`src/rtl/in_channel_pkg.sv`:
```
// Shared types and helpers for the input-channel producer block.
package in_channel_pkg;

  localparam int unsigned DefaultMemoryElementWidth = 12;

  typedef enum logic [1:0] {
    OPEN    = 2'd0,
    SEALED  = 2'd1,
    DRAINED = 2'd2
  } chanState_t;

  // Pointer increment with an explicit wrap, valid for any depth >= 1.
  function automatic int unsigned nextPtr(input int unsigned ptr, input int unsigned depth);
    return (ptr >= depth - 32'd1) ? 32'd0 : ptr + 32'd1;
  endfunction

endpackage

```
`src/rtl/in_channel_store.sv`:
```
// Circular word store for the input channel: one write port, show-ahead read port,
// async reset to zero or to a supplied initial image.
module in_channel_store
  import in_channel_pkg::*;
#(
  parameter int unsigned MemoryElementWidth = DefaultMemoryElementWidth,
  parameter int unsigned NIn = 3,
  parameter int unsigned PtrWidth = 2,
  parameter int unsigned InitCount = 0,
  parameter logic [NIn*MemoryElementWidth-1:0] InitWords = '0
) (
  input  logic                          clock,
  input  logic                          reset,
  input  logic                          wrEn,
  input  logic [PtrWidth-1:0]           wrPtr,
  input  logic [MemoryElementWidth-1:0] wrData,
  input  logic [PtrWidth-1:0]           rdPtr,
  output logic [MemoryElementWidth-1:0] rdData
);

  logic [MemoryElementWidth-1:0] mem [NIn];

  // Entries beyond InitCount come out of reset as zero.
  always_ff @(posedge clock or posedge reset) begin
    if (reset) begin
      for (int i = 0; i < int'(NIn); i++) begin
        mem[i] <= (i < int'(InitCount)) ?
                  InitWords[i*MemoryElementWidth +: MemoryElementWidth] : '0;
      end
    end else if (wrEn) begin
      mem[wrPtr] <= wrData;
    end
  end

  assign rdData = mem[rdPtr];

endmodule

```
`src/rtl/in_channel_writer.sv`:
```
// Producer side of the machine input channel: valid/ready intake, show-ahead pop port,
// sealed/drained tracking. Optional reset preload under `IN_CHANNEL_PRELOAD_EN.
module in_channel_writer
  import in_channel_pkg::*;
#(
  parameter int unsigned MemoryElementWidth = DefaultMemoryElementWidth,
  parameter int unsigned NIn = 3,
  parameter int unsigned CountWidth = $clog2(NIn + 1)
`ifdef IN_CHANNEL_PRELOAD_EN
  ,
  parameter int unsigned PreloadCount = 3,
  parameter logic [NIn*MemoryElementWidth-1:0] PreloadWords = {12'd11, 12'd22, 12'd33}
`endif
) (
  input  logic                          clock,
  input  logic                          reset,
  input  logic                          wrValid,
  input  logic [MemoryElementWidth-1:0] wrData,
  input  logic                          wrLast,
  output logic                          wrReady,
  input  logic                          rdPop,
  output logic [MemoryElementWidth-1:0] rdData,
  output logic                          rdValid,
  output logic [CountWidth-1:0]         inSize,
  output logic                          sealed,
  output logic                          drained,
  output logic                          underflow,
  output logic                          overflow
);

  localparam int unsigned PtrWidth = (NIn > 1) ? $clog2(NIn) : 1;

`ifdef IN_CHANNEL_PRELOAD_EN
  if (PreloadCount > NIn) begin : gBadPreload
    $error("in_channel_writer: PreloadCount exceeds NIn");
  end
  localparam int unsigned ResetCount = PreloadCount;
  localparam int unsigned ResetWrPtr = PreloadCount % NIn;
  localparam chanState_t  ResetState = (PreloadCount == NIn) ? SEALED : OPEN;
  localparam logic [NIn*MemoryElementWidth-1:0] InitWords = PreloadWords;
`else
  localparam int unsigned ResetCount = 0;
  localparam int unsigned ResetWrPtr = 0;
  localparam chanState_t  ResetState = OPEN;
  localparam logic [NIn*MemoryElementWidth-1:0] InitWords = '0;
`endif

  chanState_t              state, stateNext;
  logic [PtrWidth-1:0]     wrPtr, wrPtrNext, rdPtr, rdPtrNext;
  logic [CountWidth-1:0]   count, countNext;
  logic                    underflowNext, overflowNext;
  logic                    push, pop;
  logic [MemoryElementWidth-1:0] storeRdData;

  in_channel_store #(
    .MemoryElementWidth(MemoryElementWidth),
    .NIn               (NIn),
    .PtrWidth          (PtrWidth),
    .InitCount         (ResetCount),
    .InitWords         (InitWords)
  ) uStore (
    .clock (clock),
    .reset (reset),
    .wrEn  (push),
    .wrPtr (wrPtr),
    .wrData(wrData),
    .rdPtr (rdPtr),
    .rdData(storeRdData)
  );

  always_ff @(posedge clock or posedge reset) begin
    if (reset) begin
      state     <= ResetState;
      wrPtr     <= PtrWidth'(ResetWrPtr);
      rdPtr     <= '0;
      count     <= CountWidth'(ResetCount);
      underflow <= 1'b0;
      overflow  <= 1'b0;
    end else begin
      state     <= stateNext;
      wrPtr     <= wrPtrNext;
      rdPtr     <= rdPtrNext;
      count     <= countNext;
      underflow <= underflowNext;
      overflow  <= overflowNext;
    end
  end

  // Handshake, pointer/count update and seal/drain sequencing.
  always_comb begin
    stateNext     = state;
    wrPtrNext     = wrPtr;
    rdPtrNext     = rdPtr;
    countNext     = count;
    underflowNext = underflow;
    overflowNext  = overflow;

    wrReady = (state == OPEN) && (count < CountWidth'(NIn));
    push    = wrValid && wrReady;
    pop     = rdPop && (count != '0);

    if (push) wrPtrNext = PtrWidth'(nextPtr(32'(wrPtr), NIn));
    if (pop)  rdPtrNext = PtrWidth'(nextPtr(32'(rdPtr), NIn));

    case ({push, pop})
      2'b10:   countNext = count + CountWidth'(1);
      2'b01:   countNext = count - CountWidth'(1);
      default: countNext = count;
    endcase

    if (rdPop && (count == '0)) underflowNext = 1'b1;
    if (wrValid && (state != OPEN)) overflowNext = 1'b1;

    case (state)
      OPEN:    if (push && wrLast) stateNext = SEALED;
      SEALED:  if (countNext == '0) stateNext = DRAINED;
      DRAINED: stateNext = DRAINED;
      default: stateNext = OPEN;
    endcase
  end

  // Head word reads zero whenever the channel is empty.
  assign rdValid = (count != '0);
  assign rdData  = rdValid ? storeRdData : '0;
  assign inSize  = count;
  assign sealed  = (state != OPEN);
  assign drained = (state == DRAINED);

endmodule
```
`config.mk`:
```
export PLATFORM = ihp-sg13g2
export DESIGN_NAME = in_channel_writer
export DESIGN_NICKNAME = d
export VERILOG_FILES = /design/src/rtl/in_channel_pkg.sv /design/src/rtl/in_channel_store.sv /design/src/rtl/in_channel_writer.sv
export SDC_FILE = /design/constraint.sdc
export NUM_CORES = 1
export LEC_CHECK = 0
export ABC_AREA = 0
export BUFFER_PORTS_ARGS = -buffer_cell sg13g2_buf_2
export CORE_MARGIN = 25
export CORE_UTILIZATION = 50
export CTS_CLUSTER_DIAMETER = 120
export DETAILED_ROUTE_END_ITERATION = 10
export GPL_ROUTABILITY_DRIVEN = 0
export GPL_TIMING_DRIVEN = 0
export PLACE_DENSITY_LB_ADDON = 0.05
export SETUP_SLACK_MARGIN = 0.02
export SLEW_MARGIN = 20
export SYNTH_ARGS = -nofsm -noshare
export SYNTH_HDL_FRONTEND = slang
export SYNTH_SLANG_ARGS = --single-unit
```
`constraint.sdc`:
```
create_clock -name clock -period 2.5 [get_ports clock]
set_input_delay 0.375 -clock clock [delete_from_list [all_inputs] [get_ports clock]]
set_output_delay 0.375 -clock clock [all_outputs]
set_load 0.005 [all_outputs]
```
`ihp-sg13g2_excerpts/config.mk`:
```
# Some lines of ihp-sg13g2/config.mk
# A value set with ?= is a default, which the design's own settings replace.
export DONT_USE_CELLS += \
sg13g2_lgcp_1 \
sg13g2_sighold \
sg13g2_slgcp_1 \
sg13g2_dfrbp_2
export MIN_ROUTING_LAYER    ?= Metal2
export MAX_ROUTING_LAYER    ?= Metal5
```
`ihp-sg13g2_excerpts/tech.lef`:
```
# Some lines of ihp-sg13g2/lef/sg13g2_tech.lef
LAYER Metal1
  TYPE ROUTING ;
  DIRECTION HORIZONTAL ;
  PITCH 0.42 ;
  WIDTH 0.16 ;
END Metal1
LAYER Metal2
  TYPE ROUTING ;
  DIRECTION VERTICAL ;
  PITCH 0.48 ;
  WIDTH 0.20 ;
END Metal2
LAYER Metal3
  TYPE ROUTING ;
  DIRECTION HORIZONTAL ;
  PITCH 0.42 ;
  WIDTH 0.20 ;
END Metal3
LAYER Metal4
  TYPE ROUTING ;
  DIRECTION VERTICAL ;
  PITCH 0.48 ;
  WIDTH 0.20 ;
END Metal4
LAYER Metal5
  TYPE ROUTING ;
  DIRECTION HORIZONTAL ;
  PITCH 0.42 ;
  WIDTH 0.20 ;
END Metal5
# Some lines of ihp-sg13g2/lef/sg13g2_stdcell.lef
SITE CoreSite
  CLASS CORE ;
  SIZE 0.48 BY 3.78 ;
END CoreSite
```
`ihp-sg13g2_excerpts/setRC.tcl`:
```
# Some lines of ihp-sg13g2/setRC.tcl
# Resistance in kohm and capacitance in pF, per um of wire. Final timing uses extracted values instead.
set_layer_rc -layer Metal2 -resistance 2.53519E-03 -capacitance 1.69121E-04
set_layer_rc -layer Metal3 -resistance 1.54329E-03 -capacitance 1.82832E-04
set_layer_rc -layer Metal4 -resistance 6.31424E-04 -capacitance 1.66454E-04
set_layer_rc -layer Metal5 -resistance 6.84051E-04 -capacitance 8.57431E-05
set_wire_rc -signal -resistance 2.07259E-03 -capacitance 1.73072E-04
set_wire_rc -clock -resistance 2.48603E-03 -capacitance 1.44812E-04
```
`ihp-sg13g2_excerpts/cells.lib`:
```
/* Parts of the Liberty data used for synthesis and timing (excerpt, values as in the source).
   Cells: for some kinds of gate, the type with the most instances after synthesis of run 1. It also
   covers part of the worst setup path after layout of run 1. Some of that path's arcs have their
   delay table, with only the index points near the path's slews and loads. Where several tables fit
   an arc's edges, the slowest sets its delay; tables that set no delay on this path are left out.
   The other tables are samples, cut to their first index points. Everything else is left out. */
/* ihp-sg13g2/lib/sg13g2_stdcell_typ_1p20V_25C.lib */
library (sg13g2_stdcell_typ_1p20V_25C) {
  delay_model : table_lookup;
  capacitive_load_unit (1,pf);
  leakage_power_unit : "1pW";
  time_unit : "1ns";
  voltage_unit : "1V";
  nom_temperature : 25;
  nom_voltage : 1.2;
  operating_conditions (sg13g2_stdcell_typ_1p20V_25C) {
    process : 1;
    temperature : 25;
    voltage : 1.2;
  }
  power_lut_template (POWER_7x7ds1) {
    variable_1 : input_transition_time;
    variable_2 : total_output_net_capacitance;
  }
  lu_table_template (TIMING_DELAY_7x7ds1) {
    variable_1 : input_net_transition;
    variable_2 : total_output_net_capacitance;
  }
  power_lut_template (passive_POWER_7x1ds1) {
    variable_1 : input_transition_time;
  }
  cell (sg13g2_a21oi_1) {
    area : 9.072;
    pin (Y) {
      direction : "output";
      function : "!((A1*A2)+B1)";
      timing () {
        related_pin : "A1";
        timing_sense : negative_unate;
        timing_type : combinational;
        cell_fall (TIMING_DELAY_7x7ds1) {
          index_1 ("0.0186, 0.0966, 0.174");
          index_2 ("0.001, 0.0234, 0.039");
          values ( \
            "0.0394872, 0.134277, 0.198303", \
            "0.0686326, 0.176287, 0.240891", \
            "0.0868663, 0.213236, 0.281434" \
          );
        }
      }
    }
    pin (A1) {
      direction : "input";
      capacitance : 0.00301392;
    }
    pin (A2) {
      direction : "input";
      capacitance : 0.00304949;
    }
    pin (B1) {
      direction : "input";
      capacitance : 0.00287829;
    }
  }
  cell (sg13g2_buf_1) {
    area : 7.2576;
    pin (X) {
      direction : "output";
      function : "A";
      timing () {
        related_pin : "A";
        timing_sense : positive_unate;
        timing_type : combinational;
        cell_rise (TIMING_DELAY_7x7ds1) {
          index_1 ("0.0186, 0.0966, 0.174, 0.3294");
          index_2 ("0.001, 0.0234, 0.039, 0.0648, 0.108");
          values ( \
            "0.0497009, 0.115315, 0.158891, 0.230819, 0.350969", \
            "0.0829743, 0.149228, 0.192875, 0.26469, 0.385024", \
            "0.103788, 0.170779, 0.214343, 0.286279, 0.406452", \
            "0.132908, 0.202704, 0.246186, 0.317797, 0.437829" \
          );
        }
      }
    }
    pin (A) {
      direction : "input";
      capacitance : 0.00226339;
    }
  }
  cell (sg13g2_buf_2) {
    area : 9.072;
    pin (X) {
      direction : "output";
      function : "A";
      timing () {
        related_pin : "A";
        timing_sense : positive_unate;
        timing_type : combinational;
        cell_rise (TIMING_DELAY_7x7ds1) {
          index_1 ("0.0186, 0.0966");
          index_2 ("0.001, 0.0468");
          values ( \
            "0.0560683, 0.126202", \
            "0.0935084, 0.164723" \
          );
        }
        cell_fall (TIMING_DELAY_7x7ds1) {
          index_1 ("0.0186, 0.0966");
          index_2 ("0.001, 0.0468, 0.078");
          values ( \
            "0.0610477, 0.122568, 0.157706", \
            "0.0973287, 0.160149, 0.195372" \
          );
        }
      }
    }
    pin (A) {
      direction : "input";
      capacitance : 0.00261926;
    }
  }
  cell (sg13g2_dfrbpq_1) {
    area : 48.9888;
    cell_leakage_power : 510.516;
    pin (Q) {
      direction : "output";
      function : "IQ";
      timing () {
        related_pin : "CLK";
        timing_sense : non_unate;
        timing_type : rising_edge;
        cell_rise (TIMING_DELAY_7x7ds1) {
          index_1 ("0.0186, 0.0966");
          index_2 ("0.001, 0.0234, 0.039");
          values ( \
            "0.156312, 0.221556, 0.264872", \
            "0.193883, 0.259702, 0.303134" \
          );
        }
      }
    }
    pin (CLK) {
      direction : "input";
      capacitance : 0.00276968;
      internal_power () {
        rise_power (passive_POWER_7x1ds1) {
          index_1 ("0.0186, 0.0966");
          values ( \
            "0.0110468, 0.0106605" \
          );
        }
      }
    }
    pin (D) {
      direction : "input";
      capacitance : 0.00141962;
    }
    pin (RESET_B) {
      direction : "input";
      capacitance : 0.00508666;
    }
    ff (IQ,IQN) {
      clear : "RESET_B'";
      clocked_on : "CLK";
      next_state : "D";
    }
  }
  cell (sg13g2_mux2_1) {
    area : 18.144;
    cell_leakage_power : 246.339;
    pin (X) {
      direction : "output";
      function : "(!S*A0)+(S*A1)";
      timing () {
        related_pin : "S";
        timing_sense : negative_unate;
        timing_type : combinational;
        when : "(A0 * !A1)";
        cell_fall (TIMING_DELAY_7x7ds1) {
          index_1 ("0.174, 0.3294, 0.6408");
          index_2 ("0.001, 0.0234");
          values ( \
            "0.193266, 0.259153", \
            "0.223782, 0.289763", \
            "0.268417, 0.334422" \
          );
        }
      }
      internal_power () {
        related_pin : "S";
        rise_power (POWER_7x7ds1) {
          index_1 ("0.0186, 0.0966");
          index_2 ("0.001, 0.0234, 0.039");
          values ( \
            "0.00907677, 0.00945737, 0.00948487", \
            "0.00898543, 0.00934673, 0.00940513" \
          );
        }
      }
    }
    pin (A0) {
      direction : "input";
      capacitance : 0.00278055;
    }
    pin (A1) {
      direction : "input";
      capacitance : 0.00288461;
    }
    pin (S) {
      direction : "input";
      capacitance : 0.00505031;
    }
  }
  cell (sg13g2_nand2b_1) {
    area : 9.072;
    cell_leakage_power : 128.618;
    pin (Y) {
      direction : "output";
      function : "!(!A_N*B)";
      timing () {
        related_pin : "B";
        timing_sense : negative_unate;
        timing_type : combinational;
        cell_rise (TIMING_DELAY_7x7ds1) {
          index_1 ("0.0186, 0.0966");
          index_2 ("0.001, 0.0234");
          values ( \
            "0.0261567, 0.0904872", \
            "0.0523392, 0.133828" \
          );
        }
      }
    }
    pin (A_N) {
      direction : "input";
      capacitance : 0.00224218;
    }
    pin (B) {
      direction : "input";
      capacitance : 0.00302537;
    }
  }
}
```
* Cells and area after synthesis of run 1, for the excerpt's cell types
** Instances and area
- mux2_1 :: count 48, total area 870.9 um^2
- dfrbpq_1 :: count 46, total area 2253.5 um^2
- nand2b_1 :: count 16, total area 145.2 um^2
- a21oi_1 :: count 13, total area 117.9 um^2
- buf_1 :: count 8, total area 58.1 um^2
- buf_2 :: count 1, total area 9.1 um^2
- types not in the excerpt (15) :: count 51, total area 533.4 um^2
- total :: count 183, total area 3988.1 um^2

* Cell delays on the worst setup path of the routed design of run 1
Extracted parasitics: loads include the wires, and delays are computed at the effective capacitance, not at the whole load.
** Launch
- Path kind :: reg2out
- Clock arrival at the launching flip-flop :: 0.2337 ns
** Arcs
- dfrbpq_1 :: timing arc CLK to Q, edge in and out rise to rise, input wire delay 0.0000 ns, input transition 0.0446 ns, fanout 1, load 0.0034 pF, arc delay 0.1760 ns
- buf_2 :: timing arc A to X, edge in and out rise to rise, input wire delay 0.0000 ns, input transition 0.0259 ns, fanout 2, load 0.0124 pF, arc delay 0.0771 ns
- buf_1 :: timing arc A to X, edge in and out rise to rise, input wire delay 0.0001 ns, input transition 0.0361 ns, fanout 8, load 0.0539 pF, arc delay 0.2077 ns
- buf_1 :: timing arc A to X, edge in and out rise to rise, input wire delay 0.0004 ns, input transition 0.2240 ns, fanout 3, load 0.0114 pF, arc delay 0.1448 ns
- buf_1 :: timing arc A to X, edge in and out rise to rise, input wire delay 0.0000 ns, input transition 0.0597 ns, fanout 8, load 0.0618 pF, arc delay 0.2399 ns
- mux2_1 :: timing arc S to X, edge in and out rise to fall, input wire delay 0.0006 ns, input transition 0.2555 ns, fanout 1, load 0.0063 pF, arc delay 0.2248 ns
- nand2b_1 :: timing arc B to Y, edge in and out fall to rise, input wire delay 0.0001 ns, input transition 0.0433 ns, fanout 1, load 0.0061 pF, arc delay 0.0503 ns
- a21oi_1 :: timing arc A1 to Y, edge in and out rise to fall, input wire delay 0.0001 ns, input transition 0.0424 ns, fanout 1, load 0.0034 pF, arc delay 0.0587 ns
- buf_2 :: timing arc A to X, edge in and out fall to fall, input wire delay 0.0000 ns, input transition 0.0643 ns, fanout 1, load 0.0079 pF, arc delay 0.0916 ns
** End of the path
- Data arrival time :: 1.5061 ns
- Required time :: 2.1250 ns
- Slack :: 0.6189 ns

==> results of run 1 <==
==> layer usage <==
layer   routed length (um)  vias up
Metal2                4230      702
Metal1                   -      811
Metal3                3370       12
Metal4                  57        0
Metal5                   0        -
==> power breakdown <==
| part | internal [mW] | switching (mW) |
|---|---|---|
| sequential | 1.46 | 0.121 |
| clock | 0.135 | 0.157 |
| combinational | 0.537 | 0.381 |
==> worst min-delay path by stage <==
| stage | startpoint | to | depth (start not counted) |
|---|---|---|---|
| after global placement | overflow | overflow | 1 |
| after floorplan | overflow | overflow | 1 |
| after detailed placement | overflow | overflow | 1 |
| after CTS | overflow | overflow | 1 |
| final | underflow | underflow | 1 |
| after global routing | underflow | underflow | 1 |
==> layout make-up <==
| type | instances | area (sq um) | area share [%] |
|---|---|---|---|
| Buffer | 12 | 111 | 2.42 |
| Clock buffer | 9 | 131 | 2.85 |
| Clock inverter | 2 | 10.9 | 0.238 |
| Inverter | 6 | 32.7 | 0.713 |
| Multi-Input combinational cell | 119 | 1590 | 34.7 |
| Sequential cell | 46 | 2250 | 49.2 |
| Timing Repair Buffer | 53 | 450 | 9.83 |
==> logic make-up after synthesis <==
family	count (synthesis)	synth area share, %
xor gates and xnor gates	1	0.364
DFF	46	56.5
muxes	48	21.8
and+or+nand+nor	47	12.0
buffers and inverters	18	3.59
AOI/OAI and AO/OA	23	5.73
==> flip-flops by register name (all words and copies together) (netlist names) <==
| signal | flops |
|---|---|
| underflow | 1 |
| overflow | 1 |
| uStore.mem | 36 |
| state | 2 |
| rdPtr | 2 |
| wrPtr | 2 |
| inSize | 2 |
==> placed cells by master (no fill, tap or decap) <==
cell and count:
buf_2 37, a21o_1 4, and3_1 1, a221oi_1 1, xor2_1 1, nor2_2 1
nand2_1 4, nand4_1 3, buf_4 12, nand3b_1 14, nor2_1 2, inv_1 8
dfrbpq_1 46, nor3_1 1, nand2b_1 16, o21ai_1 5, and2_1 1, buf_1 25
mux2_1 48, a21oi_1 13, nor2b_1 4
==> critical path, delay by kind of cell (launching register included) <==
kind | cells | cell delay [ns]
AO/OA/AOI/OAI | 1 | 0.06
flip-flops | 1 | 0.18
AND/OR/NAND/NOR | 1 | 0.05
multiplexers | 1 | 0.22
buffers and inverters | 5 | 0.76
==> impl_results.md, run 1 <==
- Status: completed
- Max Freq: 0.532 GHz
- CTS Buf Count: 9
- Width of the die: 139 um
- Grt Metal2 use: 14.1%
- Final worst-path cycle share: 75.2%
- Largest net degree at the start of global routing: 9
- Clock period minus worst slack: 1.88 ns
- Vias per cell: 6.17
- Dpl cells: 236
- Cell count after synthesis: 183
- Commonest cells post-synth: 48 x mux2_1, 46 x dfrbpq_1, 16 x nand2b_1
- Crit path capture type: output port
- Top cell type's share of synthesized area: 56.5%
- Worst slew pin tran: 0.288 ns
- Worst-path cell chain: buf_2 > buf_1 > buf_1 > buf_1 > mux2_1 > nand2b_1 > a21oi_1 > buf_2
- Synthesized flop and latch total: 46
- Most Used Layer, Global Route: Metal2
- Count leader, synth: mux2_1
- Top cell type by total area after synthesis: dfrbpq_1
- Worst R2R End: uStore.mem[12]
- Core area: 7720 sq um
- Post-Route WL: 7.65 mm
- Global Route Metal4 Usage: 0%
- Pleak: 224 nW
- Leading post-synthesis cells by cell area: dfrbpq_1 57%, mux2_1 22%, nand3b_1 4.5%
- Setup violators final: 0
- IO Pins: 37
- Ys Warns: 1
- DP Area: 4440 sq um
- Relative slew slack: 88.5%
- Design Power: 2.79 mW
- Clock tree buffer depth: 2
- Fin. max-slew vios: 0
- Initial Util: 51.7%
- DRC viols: 0
- CTS Root Cell: buf_4
- CP required: 2.12 ns
- Max-fanout violation count: 0
- GR Util All Layers: 5.53%
- Mapped cell area: 3990 sq um
- Cts repair resizes: 0
- CP max stage delay: 0.24 ns
- Drt first pass iters: 4
- DR iter-0 viols: 60
- Die area: 19400 sq um
- IO Port Bufs: 36
- Aggregate global routing overflow: 0
- Setup Skew: 0.00438 ns
- Sequential area share after synthesis: 56.5%
- WHS: 0.289 ns
- Global-route wire length before repair: 11.6 mm
- Max-cap violations: 0
- Worst Hold Class: register to register
- CTS tree: done
- PD cells: 609 nW/um^2
- Clk sinks: 46
- Hold-fix buffer count after cts: 0
- Critical Path End: rdData[9]
- Crit path DAT: 1.51 ns
- Initial antenna violation count: 0
- CP Class: register to output port
- Number of diodes: 0
- Setup Fix Bufs, Post-CTS: 0
- Clock transition at path regs: 0.04 ns
- CP max stage cell: buf_1
- Share of post-route cells with drive strength above 1: 20.2%
- Hold Vio Cnt, Final: 0
- Vias: 1525
- Maximum vdd drop: 0.00419 V
- Non-Filler Instances: 247
- Fillers: 399
- Final instance area: 4580 sq um
- Pre-CTS setup slack: 0.872 ns
- Reg2reg path depth: 6
- Setup ws final: 0.619 ns
- Final setup TNS: 0 ns
- Util after Layout: 59.3%
- DR WL/cell: 31.0 um
- Most frequent CP cell: buf_1
- Well Taps: 0
- Distinct cells, synth: 21
- Clock latency on the worst-skew pair: 0.24 ns
- Hpwl dp: 5.96 mm
- Area growth from synthesis to final layout: 14.8%
- Top_reg_cell synth: dfrbpq_1
- Syn_nets: 200
- Reg-to-Reg Start: inSize[0]
- Die height: 139 um
- Vias in the first global route: 1668
- Nets: 264
- R2R setup slack: 1.11 ns
- Crit Path Max Fanout: 8
- Setup repair after global routing missed its margin: false
- Grt Metal3 use: 8.61%
- FP Rows: 23
- Syn_area_per_cell: 21.8 sq um
- CP startpoint: rdPtr[0]
- Number of routed nets with antenna violations: 0
- Crit start category: register
- H-tree depth: 3
(Power assumes the default switching activity.)
==> run 2: changes to the inputs <==
- clock period: 2.5 -> 1.7 ns (I/O delays scaled with it)
==> impl_results.md, run 2 (synthesis results as in run 1) <==
- Status: completed (unchanged)
- Initial Util: 51.7% (unchanged)
- CTS tree: done (unchanged)
- Most frequent cells in the layout: 48 x mux2_1, 46 x dfrbpq_1, 41 x buf_2 (was 48 x mux2_1, 46 x dfrbpq_1, 37 x buf_2)
- Pleak: 224 nW (about the same)
- Vias: 1525 (unchanged)
- CP Class: register to output port (unchanged)
- Max-cap violations: 0 (unchanged)
- Max-fanout violation count: 0 (unchanged)
- Clock tree buffer depth: 2 (unchanged)
- Clk sinks: 46 (unchanged)
- Most common cell after layout, fill and taps aside: mux2_1 (unchanged)
- Clock latency on the worst-skew pair: 0.24 ns (about the same)
- Aggregate global routing overflow: 0 (unchanged)
- H-tree depth: 3 (unchanged)
- Worst path bufs/invs: 5 (unchanged)
- DRC viols: 0 (unchanged)
- Max reg flops: 36 (unchanged)
- CP required: 1.44 ns (was 2.12 ns)
- Hpwl dp: 5.96 mm (unchanged)
- Initial antenna violation count: 0 (unchanged)
- DP Area: 4440 sq um (unchanged)
- Setup ws final: 0.127 ns (was 0.619 ns)
- Pre-CTS setup slack: 0.192 ns (was 0.872 ns)
- Worst Hold Launch: wrLast (was underflow)
- Final worst-path cycle share: 92.5%
- Worst Hold Class: input pin to register (was register to register)
- Worst slew pin tran: 0.285 ns (was 0.288 ns)
- Post-Route WL: 7.66 mm (was 7.65 mm)
- Crit start category: register (unchanged)
- CTS Buf Count: 9 (unchanged)
- Vias per cell: 6.17 (unchanged)
- CTS Root Cell: buf_4 (unchanged)
- Crit path capture type: output port (unchanged)
- Die area: 19400 sq um (unchanged)
- Non-Filler Instances: 247 (unchanged)
- Most flops, register: uStore.mem (unchanged)
- Dpl cells: 236 (unchanged)
- Largest net degree at the start of global routing: 9 (unchanged)
- Setup Skew: 0.00439 ns (was 0.00438 ns)
- DR iter-0 viols: 61 (was 60)
- Fin. max-slew vios: 0 (unchanged)
- Area growth from synthesis to final layout: 15.0% (was 14.8%)
- Core area: 7720 sq um (unchanged)
- Number of routed nets with antenna violations: 0 (unchanged)
- PD cells: 895 nW/um^2 (was 609 nW/um^2)
- Delay-heaviest family, CP: buffers and inverters (unchanged)
- GR Util All Layers: 5.53% (unchanged)
- Global-route wire length before repair: 11.6 mm (unchanged)
- Relative slew slack: 88.6% (was 88.5%)
- IO Port Bufs: 36 (unchanged)
- WHS: 0.203 ns (was 0.289 ns)
- Width of the die: 139 um (unchanged)
- Reg-to-Reg Start: inSize[0] (unchanged)
- Number of diodes: 0 (unchanged)
- Max Freq: 0.636 GHz
- CP max stage delay: 0.20 ns (was 0.24 ns)
- DR WL/cell: 31.0 um (about the same)
- Drt first pass iters: 4 (unchanged)
- Final instance area: 4590 sq um (was 4580 sq um)
- FP Rows: 23 (unchanged)
- Hold-fix buffer count after cts: 0 (unchanged)
- Setup violators final: 0 (unchanged)
- CP max stage cell: mux2_1 (was buf_1)
- Share of post-route cells with drive strength above 1: 21.9% (was 20.2%)
- Nets: 264 (unchanged)
- Crit path DAT: 1.32 ns (was 1.51 ns)
- IO Pins: 37 (unchanged)
- Worst-path cell chain: buf_2 > buf_2 > buf_1 > buf_2 > mux2_1 > nand2b_1 > a21oi_1 > buf_2 (was buf_2 > buf_1 > buf_1 > buf_1 > mux2_1 > nand2b_1 > a21oi_1 > buf_2)
- Util after Layout: 59.4% (was 59.3%)
- CP startpoint: rdPtr[0] (unchanged)
- Final setup TNS: 0 ns (unchanged)
- Die height: 139 um (unchanged)
- Setup repair after global routing missed its margin: false (unchanged)
- Hold Vio Cnt, Final: 0 (unchanged)
- Maximum vdd drop: 0.00616 V (was 0.00419 V)
- Vias in the first global route: 1668 (unchanged)
- Clock period minus worst slack: 1.57 ns
- Clock transition at path regs: 0.05 ns (was 0.04 ns)
- Well Taps: 0 (unchanged)
- Design Power: 4.11 mW (was 2.79 mW)
- Most frequent CP cell: buf_2 (was buf_1)
- Crit Path Max Fanout: 8 (unchanged)
## run 2: changes by cell type in the layout (fill, tap and decap cells not counted)
cell / change
buf_1: -4
buf_2: +4
## run 2: final cells by class
cell class	instances	area (sq um)
multi-input combinational	119	1590
sequential	46	2250
buffer	12	111
timing repair buffer	53	457
fill	398	3130
clock buffer	9	131
clock inverter	2	10.9
inverter	6	32.7
## run 2: worst paths after layout
| kind | endpoint | cells past startpoint | slack, ns |
|---|---|---|---|
| max | rdData[9] | 8 | 0.13 |
| min | state[0] | 2 | 0.20 |
| max reg2reg | uStore.mem[12] | 6 | 0.31 |
| min reg2reg | underflow | 1 | 0.29 |
| max in group asynchronous | uStore.mem[22] | 5 | 0.79 |
| min in group asynchronous | state[0] | 3 | 0.33 |
## run 2: layer usage
metal	share of wire (%)	GRT usage [%]	up-vias	wire [um]
Metal1	-	-	810	-
Metal2	55	14.1	704	4250
Metal3	44	8.61	11	3350
Metal4	0.72	0	0	55
Metal5	0	0	-	0
## run 2: worst register-to-register path, stage by stage (launching register included)
cell,delay (ns)
dfrbpq_1,0.26
nand2_1,0.16
nand4_1,0.08
buf_1,0.14
buf_4,0.14
buf_1,0.25
mux2_1,0.23
## run 2: timing repair
action	in CTS	in global routing
hold endpoints to repair	0	0
pin swaps	0	0
setup buffers	0	0
setup endpoints to repair	5	8
gates resized for setup	2	2
## run 2: report_power, final
group | internal [mW] | switching [mW] | total [mW]
Sequential | 2.14 | 0.178 | 2.32
Clock | 0.198 | 0.234 | 0.432
Combinational | 0.796 | 0.558 | 1.35
Total | 3.14 | 0.970 | 4.11
==> run 3: changes to the inputs <==
- SETUP_SLACK_MARGIN: 0.02 -> 0.3
- SKIP_LAST_GASP: default -> 1
- SYNTH_HIERARCHICAL: default -> 1
==> impl_results.md, run 3 <==
- Status: completed (unchanged)
- Fin. max-slew vios: 0 (unchanged)
- Worst slew pin tran: 0.230 ns (was 0.285 ns)
- Worst Hold Class: input pin to register (unchanged)
- FP Rows: 23 (unchanged)
- Die area: 19200 sq um (was 19400 sq um)
- Syn_nets: 209 (was 200)
- Relative slew slack: 90.8% (was 88.6%)
- Sequential area share after synthesis: 57.3% (was 56.5%)
- CP required: 1.81 ns (was 1.44 ns)
- Initial Util: 51.5% (was 51.7%)
- Well Taps: 0 (unchanged)
- H-tree depth: 3 (unchanged)
- CTS Root Cell: buf_4 (unchanged)
- DR iter-0 viols: 106 (was 61)
- Commonest cells post-synth: 46 x dfrbpq_1, 39 x mux2_1, 30 x nor2b_1 (was 48 x mux2_1, 46 x dfrbpq_1, 16 x nand2b_1)
- Most frequent cells in the layout: 44 x dfrbpq_1, 40 x buf_2, 39 x mux2_1 (was 48 x mux2_1, 46 x dfrbpq_1, 41 x buf_2)
- Most flops, register: uStore/mem (was uStore.mem)
- Hold-fix buffer count after cts: 0 (unchanged)
- Hold Vio Cnt, Final: 0 (unchanged)
- IO Port Bufs: 36 (unchanged)
- Multi-input logic area: 1580 sq um (was 1590 sq um)
- Util after Layout: 63.2% (was 59.4%)
- Clock latency on the worst-skew pair: 0.23 ns (was 0.24 ns)
- Max reg flops: 36 (unchanged)
- Leading post-synthesis cells by cell area: dfrbpq_1 57%, mux2_1 18%, nor2b_1 6.9% (was dfrbpq_1 57%, mux2_1 22%, nand3b_1 4.5%)
- Vias per cell: 5.90 (was 6.17)
- Mapped cell area: 3940 sq um (was 3990 sq um)
- Vias: 1576 (was 1525)
- Setup violators final: 0 (unchanged)
- Nets: 284 (was 264)
- Ys Warns: 4 (was 1)
- Number of diodes: 0 (unchanged)
- Largest net degree at the start of global routing: 9 (unchanged)
- Area growth from synthesis to final layout: 22.5% (was 15.0%)
- Number of routed nets with antenna violations: 0 (unchanged)
- Setup repair after global routing missed its margin: false (unchanged)
- Maximum vdd drop: 0.00598 V (was 0.00616 V)
- Fillers: 370 (was 398)
- Crit path DAT: 1.45 ns (was 1.32 ns)
- Final worst-path cycle share: 78.7% (was 92.5%)
- Global-route wire length before repair: 11.7 mm (was 11.6 mm)
- Core area: 7640 sq um (was 7720 sq um)
- Clk sinks: 46 (unchanged)
- Cell count after synthesis: 192 (was 183)
- IO Pins: 37 (unchanged)
- DRC viols: 0 (unchanged)
- Max-fanout violation count: 0 (unchanged)
- Pleak: 213 nW (was 224 nW)
- Post-Route WL: 7.99 mm (was 7.66 mm)
- Clock transition at path regs: 0.04 ns (was 0.05 ns)
- Share of post-route cells with drive strength above 1: 28.5% (was 21.9%)
- Crit start category: register (unchanged)
- Crit path capture type: register (was output port)
- Clock tree buffer depth: 2 (unchanged)
- Max-cap violations: 0 (unchanged)
- Crit Path Max Fanout: 8 (unchanged)
- Dpl cells: 244 (was 236)
- Syn_area_per_cell: 20.5 sq um (was 21.8 sq um)
- Die height: 139 um (about the same)
- Top cell type by total area after synthesis: dfrbpq_1 (unchanged)
- Top cell type's share of synthesized area: 57.3% (was 56.5%)
- Aggregate global routing overflow: 0 (unchanged)
- Hpwl dp: 6.05 mm (was 5.96 mm)
- Vias in the first global route: 1587 (was 1668)
- CTS tree: done (unchanged)
- Setup Skew: 0.00564 ns (was 0.00439 ns)
- CP Class: register to register (was register to output port)
- CTS Buf Count: 9 (unchanged)
- Width of the die: 139 um (about the same)
- Synthesized flop and latch total: 46 (unchanged)
- R2R setup slack: 0.36 ns (was 0.31 ns)
- GR Util All Layers: 5.59% (was 5.53%)
- Clock period minus worst slack: 1.34 ns (was 1.57 ns)
- PD cells: 927 nW/um^2 (was 895 nW/um^2)
- Final setup TNS: 0 ns (unchanged)
- Most common cell after layout, fill and taps aside: dfrbpq_1 (was mux2_1)
- Max Freq: 0.747 GHz (was 0.636 GHz)
- Distinct cells, synth: 21 (unchanged)
- Non-Filler Instances: 267 (was 247)
- Top_reg_cell synth: dfrbpq_1 (unchanged)
- Drt first pass iters: 4 (unchanged)
- DR WL/cell: 29.9 um (was 31.0 um)
- Initial antenna violation count: 0 (unchanged)
- Count leader, synth: dfrbpq_1 (was mux2_1)
- Sequential Area: 2260 sq um (was 2250 sq um)
-- run 3: cell type report --
class | instances | area share [%]
plain buffers | 9 | 3.35
repair buffers | 64 | 13.4
clock inverters | 2 | 0.226
multi-input cells | 130 | 32.7
inverters | 7 | 0.828
clock buffers | 9 | 2.71
flip-flops and latches | 46 | 46.8
-- run 3: what timing repair did --
item | CTS | global route
gates resized for setup | 20 | 18
setup buffers | 4 | 8
pin swaps | 3 | 3
setup endpoints to repair | 37 | 35
-- run 3: path summary, 6_finish.rpt --
check / start / end / cells past startpoint
max in group asynchronous: reset / uStore/mem[13] / 4
worst max-delay path: inSize[1] / uStore/mem[26] / 9
worst min-delay path: wrLast / state[0] / 3
min in group asynchronous: reset / rdPtr[1] / 2
worst max register to register: inSize[1] / uStore/mem[26] / 9
worst min register to register: underflow / underflow / 1
-- run 3: stage by stage --
stage	total power, mW	setup WS, ns	hold WS [ns]	instance area (sq um)
global placement	3.67	0.321	0.272	4260
finish	4.47	0.362	0.207	4820
detailed placement	3.79	-0.0769	0.277	4380
global route	4.70	0.271	0.200	4820
floorplan	3.25	0.507	0.273	3940
CTS	4.31	0.298	0.197	4620
-- run 3: cell families after synthesis --
group                     Yosys count  synth area share, %
and+or+nand+nor                    58                 13.0
xor gates and xnor gates            1                0.369
muxes                              39                 18.0
buffers and inverters              16                 3.60
AOI/OAI and AO/OA                  32                 7.75
DFF                                46                 57.3
-- run 3: per-layer routing --
metal	wire, um	part of all wire (%)	GRT usage (%)
Metal2	4610	58	14.8
Metal4	150	1.9	0
Metal3	3230	40	8.30
Metal5	0	0	0
-- run 3: power breakdown --
part           switching, mW  internal (mW)
combinational          0.664           1.02
clock                  0.229          0.198
sequential             0.205           2.16
-- run 3: worst max-delay path, stage by stage (launching register included) --
cell      delay [ns]
dfrbpq_1        0.18
buf_2           0.11
nand2_1         0.08
nand3_1         0.16
inv_2           0.07
inv_1           0.05
nor3_2          0.14
buf_8           0.12
buf_4           0.13
mux2_1          0.18
